## src/rtl/sad_window_accumulator.sv

```systemverilog
// sad_window_accumulator
//   Collects a window of N_SAMPLES per-pixel absolute differences from the
//   upstream adder stage, sums them with saturation into an ACC_W-bit result,
//   and offers that window SAD to the downstream comparison logic.
//
// Ports
//   clk        rising-edge clock
//   rst        synchronous, active-high reset
//   start      open a new accumulation window (IDLE, or HOLD together with consume)
//   in_valid   in_data carries a sample
//   in_data    8-bit unsigned sample
//   in_ready   a sample is accepted this cycle when in_valid is also high
//   out_valid  out_sad holds a completed window result
//   out_sad    saturated window sum
//   out_ready  downstream consumes the result
//   busy       window in progress or result waiting
//   overflow   sticky saturation flag for the current or last window
module sad_window_accumulator #(
  parameter int N_SAMPLES = 16,
  parameter int ACC_W     = 12
) (
  input  logic             clk,
  input  logic             rst,
  input  logic             start,
  input  logic             in_valid,
  input  logic [7:0]       in_data,
  output logic             in_ready,
  output logic             out_valid,
  output logic [ACC_W-1:0] out_sad,
  input  logic             out_ready,
  output logic             busy,
  output logic             overflow
);

  localparam int              CNT_W = (N_SAMPLES > 1) ? $clog2(N_SAMPLES) : 1;
  localparam logic [CNT_W-1:0] LAST = CNT_W'(N_SAMPLES - 1);

  typedef enum logic [1:0] {
    IDLE  = 2'd0,
    ACCUM = 2'd1,
    HOLD  = 2'd2
  } state_t;

  state_t             state_q, state_d;
  logic [ACC_W-1:0]   acc_q, acc_d;
  logic [CNT_W-1:0]   cnt_q, cnt_d;
  logic [ACC_W-1:0]   sad_q, sad_d;
  logic               ovf_q, ovf_d;

  logic               accept;
  logic               open_win;
  logic               sat_hit;
  logic [ACC_W-1:0]   sum_sat;

  // Both operands fit in ACC_W bits, so the ACC_W+1-bit sum can only exceed
  // the range through its top bit. Returns {saturated, clamped_sum}.
  function automatic logic [ACC_W:0] sat_add(input logic [ACC_W-1:0] a,
                                             input logic [7:0]       b);
    logic [ACC_W:0] s;
    s = {1'b0, a} + {{(ACC_W - 7){1'b0}}, b};
    if (s[ACC_W]) begin
      return {1'b1, {ACC_W{1'b1}}};
    end
    return s;
  endfunction

  assign accept   = in_valid && (state_q == ACCUM);
  // A new window opens from IDLE, or straight out of HOLD when the result is
  // consumed in the same cycle start is seen.
  assign open_win = start && ((state_q == IDLE) ||
                              ((state_q == HOLD) && out_ready));
  assign {sat_hit, sum_sat} = sat_add(acc_q, in_data);

  always_ff @(posedge clk) begin
    if (rst) begin
      state_q <= IDLE;
      acc_q   <= '0;
      cnt_q   <= '0;
      sad_q   <= '0;
      ovf_q   <= 1'b0;
    end else begin
      state_q <= state_d;
      acc_q   <= acc_d;
      cnt_q   <= cnt_d;
      sad_q   <= sad_d;
      ovf_q   <= ovf_d;
    end
  end

  always_comb begin
    state_d = state_q;
    unique case (state_q)
      IDLE:    if (start) state_d = ACCUM;
      ACCUM:   if (accept && (cnt_q == LAST)) state_d = HOLD;
      HOLD:    if (out_ready) state_d = start ? ACCUM : IDLE;
      default: state_d = IDLE;
    endcase
  end

  always_comb begin
    acc_d = acc_q;
    cnt_d = cnt_q;
    sad_d = sad_q;
    ovf_d = ovf_q;
    if (open_win) begin
      acc_d = '0;
      cnt_d = '0;
      ovf_d = 1'b0;
    end else if (accept) begin
      acc_d = sum_sat;
      if (sat_hit) ovf_d = 1'b1;
      if (cnt_q == LAST) begin
        sad_d = sum_sat;
      end else begin
        cnt_d = cnt_q + CNT_W'(1);
      end
    end
  end

  always_comb begin
    in_ready  = (state_q == ACCUM);
    out_valid = (state_q == HOLD);
    busy      = (state_q == ACCUM) || (state_q == HOLD);
    out_sad   = sad_q;
    overflow  = ovf_q;
  end

endmodule
```

## config.mk

```make
export PLATFORM = asap7
export DESIGN_NAME = sad_window_accumulator
export DESIGN_NICKNAME = d
export VERILOG_FILES = /design/src/rtl/sad_window_accumulator.sv
export SDC_FILE = /design/constraint.sdc
export NUM_CORES = 1
export LEC_CHECK = 0
export BUFFER_PORTS_ARGS = -buffer_cell BUFx2_ASAP7_75t_R
export CAP_MARGIN = 10
export CORE_MARGIN = 1
export CORE_UTILIZATION = 50
export CORNER = BC
export CTS_BUF_LIST = BUFx4_ASAP7_75t_R
export DETAILED_ROUTE_END_ITERATION = 8
export PLACE_DENSITY = 0.75
export REMOVE_ABC_BUFFERS = 1
export SYNTH_ARGS = -nofsm -noshare
export SYNTH_HDL_FRONTEND = slang
export SYNTH_SLANG_ARGS = --single-unit
```

## constraint.sdc

```tcl
# times in ps, capacitances in fF
create_clock -name clk -period 250 [get_ports clk]
set_input_delay 0 -clock clk [delete_from_list [all_inputs] [get_ports clk]]
set_output_delay 0 -clock clk [all_outputs]
set_load 2 [all_outputs]
```

==> metrics.cfg <==
[routing]
via_per_inst = 6.57
ant_nets = 0
routed.top_layer = M5
num_vias = 2017
drtIter0Drc = 39
dr.pass1.iters = 2
route.detailed.drc = 0
drt_wl_total_um = 504
wl_m4_um = 41
wl_m3_um = 242
route.layer.m2.wl_um = 203
wl_per_cell_um = 1.64

[clock_network]
cts_max_path_buffers = 2
htreeDepth = 2
cts.clk_slew.worst_paths_ps = 16
cts_resized = 0
cts_made_buffers = 5
cts_tree = done
root_buffer = BUFx4
clkSinkCount = 31
clk_latency_ps = 41

[sta]
max_freq_mhz = 4080
finalCritPeriodShare_pct = 98.0
finalHoldViolations = 0
drv_slew = 0
worst_pin_slew_ps = 63.7
skew_ps = 2.20
finalCriticalPeriod_ps = 245
setup-violations-final = 0
maxSlewHeadroom_pct = 80.1

[worst_setup_path]
rrSetupSlack_ps = 5
start_kind = flop
crit_arrival_ps = 284
r2r-end = out_sad[10]$_SDFFE_PP0P_
crit_path_max_fanout = 4
worstPathRequired_ps = 289
reg2regPathDepth = 10
r2r_start = acc_q[0]$_SDFFE_PP0P_
cp-end-kind = flop
crit_type = reg -> reg

[cells_and_area]
fin_nets = 266
final_util_pct = 59.9
drive_gt1_share_pct = 45.1
register_area_um2 = 9.04
area_growth_pct = 17.5
instances_no_fill = 307
multi_input_area_um2 = 16.1
diodes = 0
fillers = 298

[floorplanning]
rows = 27
die_width_um = 9.39
core-area_um2 = 53.5
io_pins = 29
initial_core_util_pct = 51.0
dieArea_um2 = 88.1
fp.dieH_um = 9.39

[global_routing]
grt_max_degree = 18
grt-ovfl-total = 0
grt_pass1_wl_um = 821
grt_pass1_vias = 1888
grt_use_total_pct = 7.31

[power]
p_switching_mw = 0.104
p_int_mw = 0.283
irDropWorstVdd_mv = 2.80
swShare_pct = 26.9
p_clk_share_pct = 33.0
power_density_nw_per_um2 = 12100
p_seq_share_pct = 49.9
p_comb_share_pct = 17.1
p_leak_nw = 20.9

[synthesis]
avgSynthCellArea_um2 = 0.129
syn-instance-count = 211
synth_warnings = 1
ys_ff_latch = 31
yosysSeqAreaShare_pct = 33.1
syn_area_um2 = 27.3
synth_cell_type_count = 36

[worst_hold_path]
holdPathStages = 4
hold_end = out_sad[8]$_SDFFE_PP0P_
hold_class = in -> reg
hp-start = rst

[place]
gp_congestion = 0.508
io_buffers = 28
dp.final_hpwl_um = 362
post-place-cells = 289

[job]
maxCapViolCount = 0

[status]
status = complete, no violations

-- worst max path at each step --
stage                                     start                  endpoint  cells past startpoint
after CTS                 acc_q[0]$_SDFFE_PP0P_  out_sad[10]$_SDFFE_PP0P_                     10
after global routing      acc_q[0]$_SDFFE_PP0P_  out_sad[10]$_SDFFE_PP0P_                     10
after floorplan           acc_q[0]$_SDFFE_PP0P_     acc_q[9]$_SDFFE_PP0P_                      9
final                     acc_q[0]$_SDFFE_PP0P_  out_sad[10]$_SDFFE_PP0P_                     10
after global placement    acc_q[0]$_SDFFE_PP0P_  out_sad[10]$_SDFFE_PP0P_                     10
after detailed placement  acc_q[0]$_SDFFE_PP0P_  out_sad[10]$_SDFFE_PP0P_                     10
-- critical path, cell delays in order, from the launching register on --
cell and delay [ps]:
DFFHQNx1 40, INVx1 14, NAND2x1 13, FAx1 23, MAJx2 23, OA211x2 21, OAI21x1 14, BUFx3 21
OR3x4 33, AO21x1 16, OA211x2 25
-- sequential cells by signal, summed over array words and instances (netlist names) --
name / count
overflow: 1
state_q: 2
acc_q: 12
out_sad: 12
cnt_q: 4
-- through the flow --
| step | setup WS [ps] | area [um^2] | hold slack, ps | TNS, ps | total power [mW] |
|---|---|---|---|---|---|
| final | 5.08 | 32.1 | 0.401 | 0 | 0.387 |
| after global routing | -0.438 | 32.1 | 1.67 | -0.488 | 0.395 |
| after CTS | 5.71 | 31.9 | 0.321 | 0 | 0.387 |
| after detailed placement | 1.03 | 30.6 | 17.0 | 0 | 0.262 |
| after global placement | 4.38 | 30.6 | 16.4 | 0 | 0.262 |
| after floorplan | 0.882 | 26.6 | -5.27 | 0 | 0.247 |
-- power by group through the flow --
stage / Clock (mW) / Combinational, mW / Sequential [mW]
CTS: 0.129 / 0.0653 / 0.193
floorplan: 0 / 0.0478 / 0.199
global placement: 0 / 0.0621 / 0.200
global route: 0.133 / 0.0691 / 0.193
finish: 0.128 / 0.0664 / 0.193
detailed placement: 0 / 0.0625 / 0.200
-- repair_timing --
| action | 4_1_cts | 5_1_grt |
|---|---|---|
| endpoints found under the hold margin | 10 | 0 |
| endpoints found under the setup margin | 0 | 7 |
| setup buffers | 0 | 2 |
| hold buffers | 8 | 0 |
-- cell usage in the layout (no fill, tap or decap), types with 3 or more instances in the layout --
cell type / instances
AND2x2: 4
AND3x1: 3
AND4x1: 4
AO21x1: 12
AO22x1: 3
AOI211x1: 5
AOI21x1: 8
AOI221x1: 3
BUFx2: 36
BUFx3: 6
BUFx4: 6
DFFHQNx1: 31
INVx1: 33
INVx2: 3
MAJx2: 4
NAND2x1: 14
NOR2x1: 6
OA211x2: 19
OA21x2: 11
OR2x2: 3
OR3x1: 8
OR4x1: 4
XNOR2x2: 9
-- cell families after synthesis --
logic type,after synthesis,synth area share [%]
AO/OA/AOI/OAI,66,28.9
XOR/XNOR,13,7.75
adder cells (fa/ha/maj),5,2.67
buffers and inverters,42,7.96
flip-flops,31,33.1
AND/OR/NAND/NOR,54,19.6
-- area by class of cell --
cell class	instances	area share [%]
timing repair buffer	42	9.82
multi-input combinational	138	50.1
inverter	34	4.68
clock buffer	6	1.91
clock inverter	2	0.364
tap	54	4.91
sequential	31	28.2
-- cell usage after synthesis --
library cell / n / share of area (%)
OA21x2: 11 / 4.1
BUFx2: 6 / 1.6
FAx1: 1 / 0.75
OR3x1: 8 / 2.6
AOI21x1: 8 / 3.4
AND2x2: 4 / 1.3
OR4x2: 1 / 0.43
DFFHQNx1: 31 / 33
OR3x2: 1 / 0.37
MAJx2: 4 / 1.9
OA22x2: 2 / 1.1
XOR2x2: 2 / 1.2
NOR2x1: 6 / 1.9
XNOR2x2: 9 / 5.3
AOI221x1: 3 / 2.2
AO221x2: 1 / 0.59
INVx2: 1 / 0.21
AND3x1: 3 / 0.96
OAI21x1: 2 / 0.86
AO21x1: 12 / 3.8
AND2x4: 2 / 1.1
INVx1: 33 / 5.3
AND4x1: 4 / 1.5
OR2x4: 1 / 0.43
NAND2x2: 1 / 0.53
NAND2x1: 14 / 4.5
OR4x1: 4 / 1.5
OR3x4: 1 / 0.48
AO22x1: 3 / 1.4
BUFx6f: 1 / 0.53
XNOR2x1: 2 / 1.3
OA211x2: 19 / 8.1
NOR3x2: 1 / 1.1
OR2x2: 3 / 0.96
AOI211x1: 5 / 3.2
BUFx3: 1 / 0.32
-- routing by layer --
| metal | global-route usage (%) | vias up |
|---|---|---|
| M1 | - | 805 |
| M2 | 16.3 | 1089 |
| M3 | 14.3 | 101 |
| M4 | 2.56 | 22 |
| M5 | 2.48 | 0 |
| M6 | 0 | 0 |
| M7 | 0 | - |
(Power assumes the default switching activity.)
